<file path="src/rtl/ncl_seq_pkg.sv">
// Shared definitions for the NCL zero-detector sequencer: state encoding,
// rail width, default phase timeout and the dual-rail detector codes.
package ncl_seq_pkg;

    // Rail width of the NCL zero detector this sequencer drives.
    localparam int NCL_W       = 8;
    // Clock cycles allowed per wavefront phase before the phase is abandoned.
    localparam int DEF_TIMEOUT = 15;

    // Sequencer states; plain constants so older tools see a simple vector.
    localparam logic [2:0] S_INIT = 3'd0;
    localparam logic [2:0] S_IDLE = 3'd1;
    localparam logic [2:0] S_DATA = 3'd2;
    localparam logic [2:0] S_NULL = 3'd3;
    localparam logic [2:0] S_RESP = 3'd4;

    // Detector output codes, bit order {zero_t, zero_f}.
    localparam logic [1:0] DET_NULL    = 2'b00;
    localparam logic [1:0] DET_ZERO    = 2'b10;
    localparam logic [1:0] DET_NONZERO = 2'b01;
    localparam logic [1:0] DET_ILLEGAL = 2'b11;

    // What the FSM cares about: wavefront done, wavefront cleared, or broken.
    typedef enum logic [1:0] {
        DCLS_NULL    = 2'd0,
        DCLS_DATA    = 2'd1,
        DCLS_ILLEGAL = 2'd2
    } det_cls_e;

    // Response payload held stable for the consumer.
    typedef struct packed {
        logic zero;
        logic err;
    } rsp_t;

    // Collapse a sampled detector code into its wavefront class.
    function automatic det_cls_e det_classify(input logic [1:0] code);
        case (code)
            DET_NULL:              return DCLS_NULL;
            DET_ZERO, DET_NONZERO: return DCLS_DATA;
            default:               return DCLS_ILLEGAL;
        endcase
    endfunction

endpackage

</file>
<file path="src/rtl/ncl_det_sync.sv">
// Sampling stage for the detector's zero_t/zero_f rails.
// Build option NCL_ZERO_SYNC_EN: when defined, each rail passes through a
// two-flop synchronizer (the second flop is det_s); otherwise a single
// sample flop is used. These flops have no reset on purpose: they must keep
// sampling through reset so the INIT state sees whatever the detector is
// really holding (e.g. a stale DATA result kept by hysteresis).
module ncl_det_sync
    import ncl_seq_pkg::*;
(
    input  logic       clk,
    input  logic       i_det_t,
    input  logic       i_det_f,
    output logic [1:0] o_det_s
);

`ifdef NCL_ZERO_SYNC_EN
    logic [1:0] r_meta;
    logic [1:0] r_sync;

    // Two-flop synchronizer per rail; the detector settles asynchronously.
    always_ff @(posedge clk) begin
        r_meta <= {i_det_t, i_det_f};
        r_sync <= r_meta;
    end

    assign o_det_s = r_sync;
`else
    logic [1:0] r_samp;

    // Single sample register; detector assumed settled within one clock.
    always_ff @(posedge clk) begin
        r_samp <= {i_det_t, i_det_f};
    end

    assign o_det_s = r_samp;
`endif

endmodule

</file>
<file path="src/rtl/ncl_zero_sequencer.sv">
// Clocked controller that walks the 8-bit dual-rail NCL zero detector through
// a DATA wavefront and a NULL wavefront per operand, then reports zero/error
// on a valid/ready response channel.
// Build option NCL_ZERO_SYNC_EN (see ncl_det_sync) adds a synchronizer flop
// to the detector sampling path; results are identical, each wait is 1 cycle
// longer.
// WIDTH must stay 8 to match the detector; 2**CNT_W must exceed TIMEOUT.
module ncl_zero_sequencer
    import ncl_seq_pkg::*;
#(
    parameter int WIDTH   = NCL_W,
    parameter int TIMEOUT = DEF_TIMEOUT,
    parameter int CNT_W   = 4
) (
    input  logic             clk,
    input  logic             rst,
    input  logic             req_valid,
    output logic             req_ready,
    input  logic [WIDTH-1:0] req_data,
    output logic             rsp_valid,
    input  logic             rsp_ready,
    output logic             rsp_zero,
    output logic             rsp_err,
    output logic [WIDTH-1:0] ncl_t,
    output logic [WIDTH-1:0] ncl_f,
    input  logic             det_zero_t,
    input  logic             det_zero_f,
    output logic             busy
);

    logic [1:0]       w_det_s;
    det_cls_e         w_det_cls;
    logic [2:0]       r_state;
    logic [2:0]       w_state_nxt;
    logic [CNT_W-1:0] r_cnt;
    logic             w_timeout;
    logic             w_phase_timed;
    logic             w_load;
    rsp_t             r_rsp;
    rsp_t             w_rsp_nxt;
    logic [WIDTH-1:0] r_ncl_t;
    logic [WIDTH-1:0] r_ncl_f;

    ncl_det_sync u_det_sync (
        .clk     (clk),
        .i_det_t (det_zero_t),
        .i_det_f (det_zero_f),
        .o_det_s (w_det_s)
    );

    assign w_det_cls     = det_classify(w_det_s);
    assign w_timeout     = (r_cnt == CNT_W'(TIMEOUT));
    assign w_phase_timed = (r_state == S_INIT) || (r_state == S_DATA) ||
                           (r_state == S_NULL);

    // Next-state, response capture and operand-load decisions.
    always_comb begin
        w_state_nxt = r_state;
        w_rsp_nxt   = r_rsp;
        w_load      = 1'b0;
        case (r_state)
            S_INIT: begin
                // Wait out any DATA the detector still holds after reset.
                if (w_det_cls == DCLS_NULL || w_timeout)
                    w_state_nxt = S_IDLE;
            end
            S_IDLE: begin
                if (req_valid) begin
                    w_load      = 1'b1;
                    w_rsp_nxt   = '0;
                    w_state_nxt = S_DATA;
                end
            end
            S_DATA: begin
                if (w_det_cls == DCLS_DATA) begin
                    w_rsp_nxt.zero = w_det_s[1];
                    w_rsp_nxt.err  = 1'b0;
                    w_state_nxt    = S_NULL;
                end else if (w_det_cls == DCLS_ILLEGAL || w_timeout) begin
                    w_rsp_nxt.zero = 1'b0;
                    w_rsp_nxt.err  = 1'b1;
                    w_state_nxt    = S_NULL;
                end
            end
            S_NULL: begin
                if (w_det_cls == DCLS_NULL) begin
                    w_state_nxt = S_RESP;
                end else if (w_timeout) begin
                    w_rsp_nxt.err = 1'b1;
                    w_state_nxt   = S_RESP;
                end
            end
            S_RESP: begin
                if (rsp_ready)
                    w_state_nxt = S_IDLE;
            end
            default: begin
                w_state_nxt = S_INIT;
            end
        endcase
    end

    // State register; reset lands in INIT so the detector is re-qualified.
    always_ff @(posedge clk) begin
        if (rst)
            r_state <= S_INIT;
        else
            r_state <= w_state_nxt;
    end

    // Per-phase timeout counter: cleared on any state change, saturating.
    always_ff @(posedge clk) begin
        if (rst)
            r_cnt <= '0;
        else if (w_state_nxt != r_state)
            r_cnt <= '0;
        else if (w_phase_timed && !w_timeout)
            r_cnt <= r_cnt + 1'b1;
    end

    // Rails carry the operand only while in DATA; any other next state is NULL.
    always_ff @(posedge clk) begin
        if (rst) begin
            r_ncl_t <= '0;
            r_ncl_f <= '0;
        end else if (w_load) begin
            r_ncl_t <= req_data;
            r_ncl_f <= ~req_data;
        end else if (w_state_nxt != S_DATA) begin
            r_ncl_t <= '0;
            r_ncl_f <= '0;
        end
    end

    // Response payload, held stable through RESP until the handshake.
    always_ff @(posedge clk) begin
        if (rst)
            r_rsp <= '0;
        else
            r_rsp <= w_rsp_nxt;
    end

    assign req_ready = (r_state == S_IDLE);
    assign rsp_valid = (r_state == S_RESP);
    assign busy      = (r_state != S_IDLE);
    assign rsp_zero  = r_rsp.zero;
    assign rsp_err   = r_rsp.err;
    assign ncl_t     = r_ncl_t;
    assign ncl_f     = r_ncl_f;

endmodule

</file>
<file path="config.mk">
export PLATFORM = asap7
export DESIGN_NAME = ncl_zero_sequencer
export DESIGN_NICKNAME = d
export VERILOG_FILES = /design/src/rtl/ncl_seq_pkg.sv /design/src/rtl/ncl_det_sync.sv /design/src/rtl/ncl_zero_sequencer.sv
export SDC_FILE = /design/constraint.sdc
export NUM_CORES = 1
export LEC_CHECK = 0
export BUFFER_PORTS_ARGS = -buffer_cell BUFx2_ASAP7_75t_R
export CELL_PAD_IN_SITES_DETAIL_PLACEMENT = 0
export CELL_PAD_IN_SITES_GLOBAL_PLACEMENT = 1
export CORE_AREA = 0.8 0.8 9.8 10
export CORNER = TC
export CTS_CLUSTER_DIAMETER = 8
export CTS_CLUSTER_SIZE = 12
export DETAILED_ROUTE_END_ITERATION = 16
export DIE_AREA = 0 0 10.6 10.8
export HOLD_SLACK_MARGIN = 12.0
export PLACE_DENSITY_LB_ADDON = 0.2
export SLEW_MARGIN = 30
export SYNTH_ARGS = -nofsm -noshare
export SYNTH_HDL_FRONTEND = slang
export SYNTH_HIERARCHICAL = 1
export SYNTH_MINIMUM_KEEP_SIZE = 0
export SYNTH_SLANG_ARGS = --single-unit
</file>
<file path="constraint.sdc">
# times in ps, capacitances in fF
create_clock -name clk -period 410 [get_ports clk]
set_input_delay 82 -clock clk [delete_from_list [all_inputs] [get_ports clk]]
set_output_delay 82 -clock clk [all_outputs]
set_load 0.5 [all_outputs]
</file>
==> metrics.cfg, run 1 <==
[outcome]
run_status = completed

[pwr]
pwr_density_cell_mw_per_mm2 = 6840
p_leak_uw = 0.0214
ir_worst_vdd_v = 0.00244

[worst_setup_path]
crit_arrival_ps = 244
worstSetupStartpointType = flop
critical_path.max_fanout = 7
crit_required_ps = 328
end_kind = primary output
crit_type = flop to primary output

[logic_synthesis]
number_of_warnings_issued_by_yosys = 33
yosysSeqAreaShare_pct = 39.8
yosys.area.top_type_share_pct = 39.8
postSynthNetCount = 169
synth.ff_latch_count = 27
synth.avg_cell_area_um2 = 0.128
synthCells = 155
synth_top_cell_by_area = DFFHQNx1_ASAP7_75t_R
library_cells_used_by_synthesis = 30
synthesis.area_um2 = 19.8
synth.top_cells.by_area = DFFHQNx1_ASAP7_75t_R, OAI22x1_ASAP7_75t_R, AND2x2_ASAP7_75t_R, INVx1_ASAP7_75t_R, OA21x2_ASAP7_75t_R

[global_route]
grt-busiest-layer = M2
grt_use_total_pct = 3.87
grt_start_max_net_pins = 19
grt_overflow = 0
grt_pass1_vias = 1266
grt.m4_usage_pct = 1.89
wire_length_of_the_first_global_routing_pass_um = 564
grt.m3_usage_pct = 7.61
grt_use_m2_pct = 8.48

[final_layout]
fillerInstances = 388
multi_input_comb_area_um2 = 9.32
numnets_final = 202
ff_latch_area_um2 = 7.87
mostFrequentLayoutCells = BUFx2_ASAP7_75t_R, INVx1_ASAP7_75t_R, DFFHQNx1_ASAP7_75t_R
post_route_cells_drive_above_1_share_pct = 43.9
layout.cells.most_common = BUFx2_ASAP7_75t_R
total_inserted_antenna_cells = 0
layout-area-overhead-vs-synth_pct = 22.1
fin_area_um2 = 24.1

[timing]
worstMarginPinSlew_ps = 178
maximum_achievable_frequency_ghz = 3.07
clock_skew_ps = 3.69
slew_headroom_pct = 44.2
final_min_period_over_clock_period_pct = 79.6
total_neg_setup_slack_ps = 0
final_hold_viol_count = 0
grt_setup_unrepaired = no
number_of_max_slew_violations_in_the_final_report = 0
timing.final.setup_violations = 0
worst_hold_slack_ps = 21.5
final.min_clock_period_ps = 326

[floorplan]
dieArea_um2 = 114
core.rowCount = 34
core-area_um2 = 82.3
die_h_um = 10.8
floorplan.initialDensity_pct = 24.0
pin_count = 35
die_width_um = 10.6

[route]
drt_pass1_iterations = 2
via_count = 1371
avgViaCountPerCell = 5.38
detail-route-antenna-nets = 0
routed_wire_length_per_instance_um = 1.40
detail_route.drc_violations = 0
routed_wl_um = 356
first_drt_iteration_drcs = 20

[cts]
cts-root-to-sink-buffers = 2
cts_setup_buffers = 0
htreeDepth = 1
cts_tree = built
ctsRootBufferMaster = BUFx2_ASAP7_75t_R
path_clk_slew_ps = 48
clkSinkCount = 27
tritoncts_buffers = 3
cts-resized-gates = 0
cts_hold_buf = 0
clk-insertion-delay-late_ps = 53

[placement]
dp_hpwl_um = 268
final_estimated_routing_congestion_in_global_placement = 0.485
port-buffer-count = 34
placedInstanceArea_um2 = 23.5

[run]
drv.max_cap_violation_count = 0

[hold_path]
worst_hold_path_type = input pin to flop

## final timing paths
path,startpoint,to,slack (ps),cells past startpoint
min,det_zero_t,u_det_sync/o_det_s[1],21,1
max,r_state[0],busy,84,4
min reg2reg,r_cnt[3],r_cnt[3],63,2
max reg2reg,r_state[2],ncl_t[7],110,6
## stage by stage
step / util [%] / total power [µW] / std cells / worst slack (ps)
finish: 29.3 / 165 / 255 / 83.8
global placement: 28.5 / 112 / 251 / 112
CTS: 29.3 / 167 / 255 / 79.1
global route: 29.3 / 170 / 255 / 68.6
detailed placement: 28.5 / 112 / 251 / 114
floorplan: - / 106 / 155 / 135
## state kept, by name, summed over array words and instances (netlist names)
| signal | cells |
|---|---|
| u_det_sync/o_det_s | 2 |
| ncl_f | 8 |
| r_state | 3 |
| rsp_err | 1 |
| r_cnt | 4 |
| ncl_t | 8 |
| rsp_zero | 1 |
## worst max-delay path, stage by stage, from the launching register on
cell and delay [ps]:
DFFHQNx1_ASAP7_75t_R 86, INVx3_ASAP7_75t_R 24, AND3x1_ASAP7_75t_R 46, INVx1_ASAP7_75t_R 13, BUFx2_ASAP7_75t_R 20
## report_power, final
part	switching (µW)	internal [µW]	leakage, µW	total (µW)
clock network	25.7	31.7	0.000921	57.5
logic	12.1	11.8	0.0146	23.9
registers	3.01	80.7	0.00597	83.7
## synthesized netlist by cell type
cell / count
AND2x2_ASAP7_75t_R: 19
AOI22x1_ASAP7_75t_R: 1
INVx3_ASAP7_75t_R: 3
OA21x2_ASAP7_75t_R: 8
OA211x2_ASAP7_75t_R: 4
BUFx4f_ASAP7_75t_R: 1
OR4x1_ASAP7_75t_R: 1
AO221x1_ASAP7_75t_R: 1
AOI21x1_ASAP7_75t_R: 3
AND4x1_ASAP7_75t_R: 1
NOR2x1_ASAP7_75t_R: 4
AO21x1_ASAP7_75t_R: 4
BUFx12f_ASAP7_75t_R: 1
OR3x1_ASAP7_75t_R: 3
XNOR2x2_ASAP7_75t_R: 2
OR4x2_ASAP7_75t_R: 1
INVx1_ASAP7_75t_R: 33
OAI21x1_ASAP7_75t_R: 3
OA33x2_ASAP7_75t_R: 2
BUFx6f_ASAP7_75t_R: 1
AOI211x1_ASAP7_75t_R: 1
BUFx2_ASAP7_75t_R: 3
BUFx3_ASAP7_75t_R: 2
NOR3x1_ASAP7_75t_R: 1
AND4x2_ASAP7_75t_R: 1
OR2x2_ASAP7_75t_R: 2
AND3x1_ASAP7_75t_R: 1
DFFHQNx1_ASAP7_75t_R: 27
OAI22x1_ASAP7_75t_R: 16
NAND2x1_ASAP7_75t_R: 5
## cell families after synthesis
| kind of cell | count (synthesis) | share of synthesized area, % |
|---|---|---|
| AND/OR/NAND/NOR | 39 | 18.1 |
| AO/OA/AOI/OAI | 43 | 27.4 |
| flip-flops | 27 | 39.8 |
| buffers and inverters | 44 | 13.1 |
| XOR/XNOR | 2 | 1.62 |
## layout make-up
cell class / instances / share of cell area (%)
tap: 68 / 8.21
sequential: 27 / 32.6
inverter: 36 / 6.88
timing repair buffer: 36 / 11.0
multi-input combinational: 84 / 38.6
clock buffer: 4 / 2.72
## layer usage
| layer | vias up | wire length [µm] |
|---|---|---|
| M5 | 0 | 10 |
| M7 | - | 0 |
| M4 | 14 | 32 |
| M1 | 570 | - |
| M2 | 724 | 154 |
| M6 | 0 | 0 |
| M3 | 63 | 158 |
(Power assumes the default switching activity.)
==> run 2, diff against run 1 <==
==> constraint.sdc (replaced) <==
# times in ps, capacitances in fF
create_clock -name clk -period 325 [get_ports clk]
set_input_delay 65 -clock clk [delete_from_list [all_inputs] [get_ports clk]]
set_output_delay 65 -clock clk [all_outputs]
set_load 0.5 [all_outputs]
==> metrics.cfg, run 2 (same netlist as run 1, synthesis figures left out) <==
[cts]
clkSinkCount = 27  ; unchanged
ctsRootBufferMaster = BUFx2_ASAP7_75t_R
path_clk_slew_ps = 48  ; about the same
cts-root-to-sink-buffers = 2  ; unchanged
tritoncts_buffers = 3  ; unchanged
cts_tree = built
clk-insertion-delay-late_ps = 53  ; about the same
htreeDepth = 1  ; unchanged

[timing]
grt_setup_unrepaired = no
clock_skew_ps = 5.62  ; +1.93 ps
number_of_max_slew_violations_in_the_final_report = 0  ; unchanged
worstMarginPinSlew_ps = 76.3  ; -102 ps
timing.final.setup_violations = 0  ; unchanged
total_neg_setup_slack_ps = 0  ; unchanged
final_min_period_over_clock_period_pct = 95.0
final.min_clock_period_ps = 309
final_hold_viol_count = 0  ; unchanged
slew_headroom_pct = 76.2  ; +32 points
maximum_achievable_frequency_ghz = 3.24

[final_layout]
ff_latch_area_um2 = 7.89  ; +0.19%
total_inserted_antenna_cells = 0  ; unchanged
layout-area-overhead-vs-synth_pct = 23.8
mostFrequentLayoutCells = BUFx2_ASAP7_75t_R, INVx1_ASAP7_75t_R, DFFHQNx1_ASAP7_75t_R
fillerInstances = 420  ; +8.2%
layout.cells.most_common = BUFx2_ASAP7_75t_R
post_route_cells_drive_above_1_share_pct = 45.5  ; +1.7 points
post-route-util_pct = 29.7  ; +0.41 points
multi_input_comb_area_um2 = 9.32  ; unchanged
numnets_final = 206  ; +2.0%

[run]
drv.max_cap_violation_count = 0  ; unchanged

[route]
routed_wire_length_per_instance_um = 1.41  ; +0.67%
detail_route.drc_violations = 0  ; unchanged
via_count = 1333  ; -2.8%
routed_wl_um = 364  ; +2.2%
first_drt_iteration_drcs = 26  ; +30%
avgViaCountPerCell = 5.15  ; -4.3%
detail-route-antenna-nets = 0  ; unchanged
drt_pass1_iterations = 2  ; unchanged

[global_route]
grt_start_max_net_pins = 19  ; unchanged
grt_pass1_vias = 1330  ; +5.1%
wire_length_of_the_first_global_routing_pass_um = 603  ; +6.9%
grt_overflow = 0  ; unchanged
grt_use_total_pct = 4.19  ; +0.32 points

[worst_setup_path]
critical_path.max_fanout = 7  ; unchanged
end_kind = primary output
critical_path.n_buffers_inverters = 3  ; unchanged
r2r.worst_path.cells = 5  ; -1
worstSetupStartpointType = flop
cp_top_family = flip-flops
rr_endpoint = r_cnt[2]
slowest_stage = DFFHQNx2_ASAP7_75t_R
crit_arrival_ps = 244  ; about the same
crit_required_ps = 260  ; -68 ps
worst-r2r-setup-slack_ps = 38  ; -73 ps
critical_path.reg2reg.startpoint = r_cnt[0]
crit_type = flop to primary output
slowest_cell_delay_on_critical_path_ps = 87  ; about the same
crit_chain = INVx3 -> AND3x1 -> INVx1 -> BUFx2

[hold_path]
worstHoldStart = det_zero_t
worst_hold_path_type = input pin to flop
worstHoldPathCells = 2  ; +1
whs_endpoint = u_det_sync/o_det_s[1]

[floorplan]
core-area_um2 = 82.3  ; unchanged
die_h_um = 10.8  ; unchanged
floorplan.initialDensity_pct = 24.0  ; unchanged
pin_count = 35  ; unchanged
dieArea_um2 = 114  ; unchanged
core.rowCount = 34  ; unchanged
die_width_um = 10.6  ; unchanged

[placement]
final_estimated_routing_congestion_in_global_placement = 0.491  ; +1.2%
port-buffer-count = 34  ; unchanged
dp_hpwl_um = 283  ; +5.6%

[pwr]
p_leak_uw = 0.0220  ; +2.7%
ir_worst_vdd_v = 0.00317  ; +30%
pwr_density_cell_mw_per_mm2 = 8520  ; +25%

[outcome]
run_status = completed

## run 2: how the worst max path moves through the flow
stage                     from        to  depth (start not counted)
finish              r_state[0]      busy                          4
global route        r_state[0]      busy                          4
CTS                 r_state[0]      busy                          4
detailed placement    r_cnt[0]  r_cnt[2]                          5
global placement      r_cnt[2]  r_cnt[2]                          5
floorplan             r_cnt[0]  r_cnt[2]                          5
## run 2: power breakdown
part	internal, µW	switching, µW
sequential	102	3.82
clock	40.0	31.9
combinational	15.3	15.5
## run 2: metrics by stage
step	power (µW)	std cells	hold slack [ps]	area [µm²]	worst slack [ps]
after floorplan	134	155	54.4	19.8	49.7
after global placement	141	253	67.5	23.7	39.6
after detailed placement	141	253	66.4	23.7	36.8
after CTS	211	259	18.9	24.5	9.35
after global routing	216	259	17.8	24.5	3.98
final	208	259	21.3	24.5	16.3
## run 2: timing repair
action                                  in CTS  in global routing
hold endpoints to repair                     2                  0
hold buffers                                 2                  0
endpoints found under the setup margin       0                  1
setup buffers                                0                  0
resized for setup                            0                  1
## run 2: area by class of cell
type / count / area share (%)
Tap cell: 68 / 8.10
Clock buffer: 4 / 2.68
Timing Repair Buffer: 40 / 12.2
Sequential cell: 27 / 32.2
Inverter: 36 / 6.79
Multi-Input combinational cell: 84 / 38.1
## run 2: metal layers
metal	routed length, µm	GRT usage [%]	vias up
M1	-	-	578
M6	0	0	0
M2	159	9.23	683
M4	31	2.00	12
M3	166	8.28	60
M5	7	0.864	0
M7	0	0	-
==> run 3, diff against run 2 <==
--- a/config.mk
+++ b/config.mk
@@ -15,7 +15,7 @@
 export DETAILED_ROUTE_END_ITERATION = 16
 export DIE_AREA = 0 0 10.6 10.8
 export HOLD_SLACK_MARGIN = 12.0
-export PLACE_DENSITY_LB_ADDON = 0.2
+export PLACE_DENSITY_LB_ADDON = 0.1
 export SLEW_MARGIN = 30
 export SYNTH_ARGS = -nofsm -noshare
 export SYNTH_HDL_FRONTEND = slang
==> metrics.cfg, run 3 (same netlist as run 1, synthesis figures left out) <==
[placement]
placedInstanceArea_um2 = 23.7  ; unchanged
dp_worst_setup_slack_ps = 39.5  ; +2.67 ps
final_estimated_routing_congestion_in_global_placement = 0.505  ; +2.9%
dp_hpwl_um = 295  ; +4.3%
port-buffer-count = 34  ; unchanged

[run]
drv.max_cap_violation_count = 0  ; unchanged

[route]
m3RoutedLength_um = 186  ; +12%
avgViaCountPerCell = 5.18  ; +0.68%
first_drt_iteration_drcs = 25  ; -3.8%
detail_route.drc_violations = 0  ; unchanged
routed_wire_length_per_instance_um = 1.48  ; +5.5%
wl_m2_um = 151  ; -5.0%
detail-route-antenna-nets = 0  ; unchanged
drt_pass1_iterations = 3  ; +1
dr_wl_m4_um = 26  ; -16%
via_count = 1342  ; +0.68%
routed_wl_um = 384  ; +5.5%

[final_layout]
total_inserted_antenna_cells = 0  ; unchanged
post_route_cells_drive_above_1_share_pct = 45.0  ; -0.52 points
numnets_final = 206  ; unchanged
layout.cells.most_common = BUFx2_ASAP7_75t_R
fin_area_um2 = 24.2  ; -1.0%
fillerInstances = 399  ; -5.0%
mostFrequentLayoutCells = BUFx2_ASAP7_75t_R, INVx1_ASAP7_75t_R, DFFHQNx1_ASAP7_75t_R
ff_latch_area_um2 = 7.87  ; -0.18%
multi_input_comb_area_um2 = 9.32  ; unchanged
layout-area-overhead-vs-synth_pct = 22.6

[global_route]
grt_start_max_net_pins = 19  ; unchanged
grt_overflow = 0  ; unchanged
wire_length_of_the_first_global_routing_pass_um = 621  ; +3.0%
grt_use_total_pct = 4.31  ; +0.12 points
grt_pass1_vias = 1384  ; +4.1%

[worst_setup_path]
crit_arrival_ps = 239  ; -5 ps
crit_chain = INVx3 -> AND3x1 -> INVx1 -> BUFx2
crit_required_ps = 260  ; about the same
end_kind = primary output
worstSetupStartpointType = flop
cp_top_family = flip-flops
slowest_stage = DFFHQNx1_ASAP7_75t_R
critical_path.max_fanout = 7  ; unchanged
slowest_cell_delay_on_critical_path_ps = 85  ; about the same
crit_type = flop to primary output
critical_path.n_buffers_inverters = 3  ; unchanged

[timing]
final_min_period_over_clock_period_pct = 93.4  ; -1.6 points
timing.final.setup_violations = 0  ; unchanged
setup_slack_ps = 21.4  ; +5.16 ps
total_neg_setup_slack_ps = 0  ; unchanged
worstMarginPinSlew_ps = 76.1  ; -0.220 ps
final_hold_viol_count = 0  ; unchanged
slew_headroom_pct = 76.2  ; about the same
clock_skew_ps = 6.18  ; +0.560 ps
number_of_max_slew_violations_in_the_final_report = 0  ; unchanged
worst_hold_slack_ps = 24.5  ; +3.24 ps
grt_setup_unrepaired = no
maximum_achievable_frequency_ghz = 3.29  ; +1.7%
final.min_clock_period_ps = 304  ; -5.16 ps

[floorplan]
core.rowCount = 34  ; unchanged
pin_count = 35  ; unchanged
core-area_um2 = 82.3  ; unchanged
floorplan.initialDensity_pct = 24.0  ; unchanged
dieArea_um2 = 114  ; unchanged
die_width_um = 10.6  ; unchanged
die_h_um = 10.8  ; unchanged

[pwr]
pwr_density_cell_mw_per_mm2 = 7800  ; -8.4%
total_power_uw = 189  ; -9.3%
ir_worst_vdd_v = 0.00192  ; -39%
p_leak_uw = 0.0216  ; -2.1%

[cts]
htreeDepth = 1  ; unchanged
ctsRootBufferMaster = BUFx2_ASAP7_75t_R
clkSinkCount = 27  ; unchanged
cts_tree = built
tritoncts_buffers = 3  ; unchanged
path_clk_slew_ps = 44  ; -4 ps
clk-insertion-delay-late_ps = 52  ; about the same
cts-root-to-sink-buffers = 2  ; unchanged
cts_setup_buffers = 0  ; unchanged

[hold_path]
worst_hold_path_type = input pin to flop

[outcome]
run_status = completed

==> run 3: cell count changes in the layout (fill, tap and decap cells not counted) <==
cell,change
DFFHQNx2_ASAP7_75t_R,-1
BUFx10_ASAP7_75t_R,+1
DFFHQNx1_ASAP7_75t_R,+1
BUFx24_ASAP7_75t_R,-1
==> run 3: final cells by class <==
type                    count  share of cell area [%]
well taps                  68                    8.18
clock buffers               4                    1.74
flip-flops and latches     27                    32.5
repair buffers             40                    12.3
multi-input cells          84                    38.4
inverters                  36                    6.86
==> run 3: path summary, 6_finish.rpt <==
check,slack [ps],cells after the start,endpoint,startpoint
max,21,4,busy,r_state[0]
min reg2reg,64,2,rsp_zero,rsp_zero
max reg2reg,40,5,r_cnt[2],r_cnt[0]
min,25,2,u_det_sync/o_det_s[1],det_zero_t
==> run 3: per-stage QoR <==
stage          util [%]  std cells
6_report           29.4        259
5_1_grt            29.4        259
4_1_cts            29.4        259
3_5_place_dp       28.8        253
3_3_place_gp       28.8        253
2_1_floorplan         -        155
==> run 3: routing by layer <==
metal / vias up / share of wire, % / GRT usage [%]
M6: 0 / 0 / 0
M4: 22 / 6.8 / 2.00
M1: 578 / - / -
M2: 691 / 39 / 8.26
M5: 0 / 5.2 / 1.54
M7: - / 0 / 0
M3: 51 / 48 / 9.18
==> run 3: report_power, final <==
| group | total (µW) | internal [µW] | switching (µW) |
|---|---|---|---|
| Clock | 52.4 | 22.5 | 29.9 |
| Sequential | 106 | 102 | 3.75 |
| Combinational | 31.1 | 15.3 | 15.8 |
| Total | 189 | 140 | 49.5 |
==> run 3: repair_timing <==
| item | 4_1_cts | 5_1_grt |
|---|---|---|
| endpoints found under the hold margin | 2 | 0 |
| hold buffers | 2 | 0 |
| gates resized for setup | 0 | 0 |
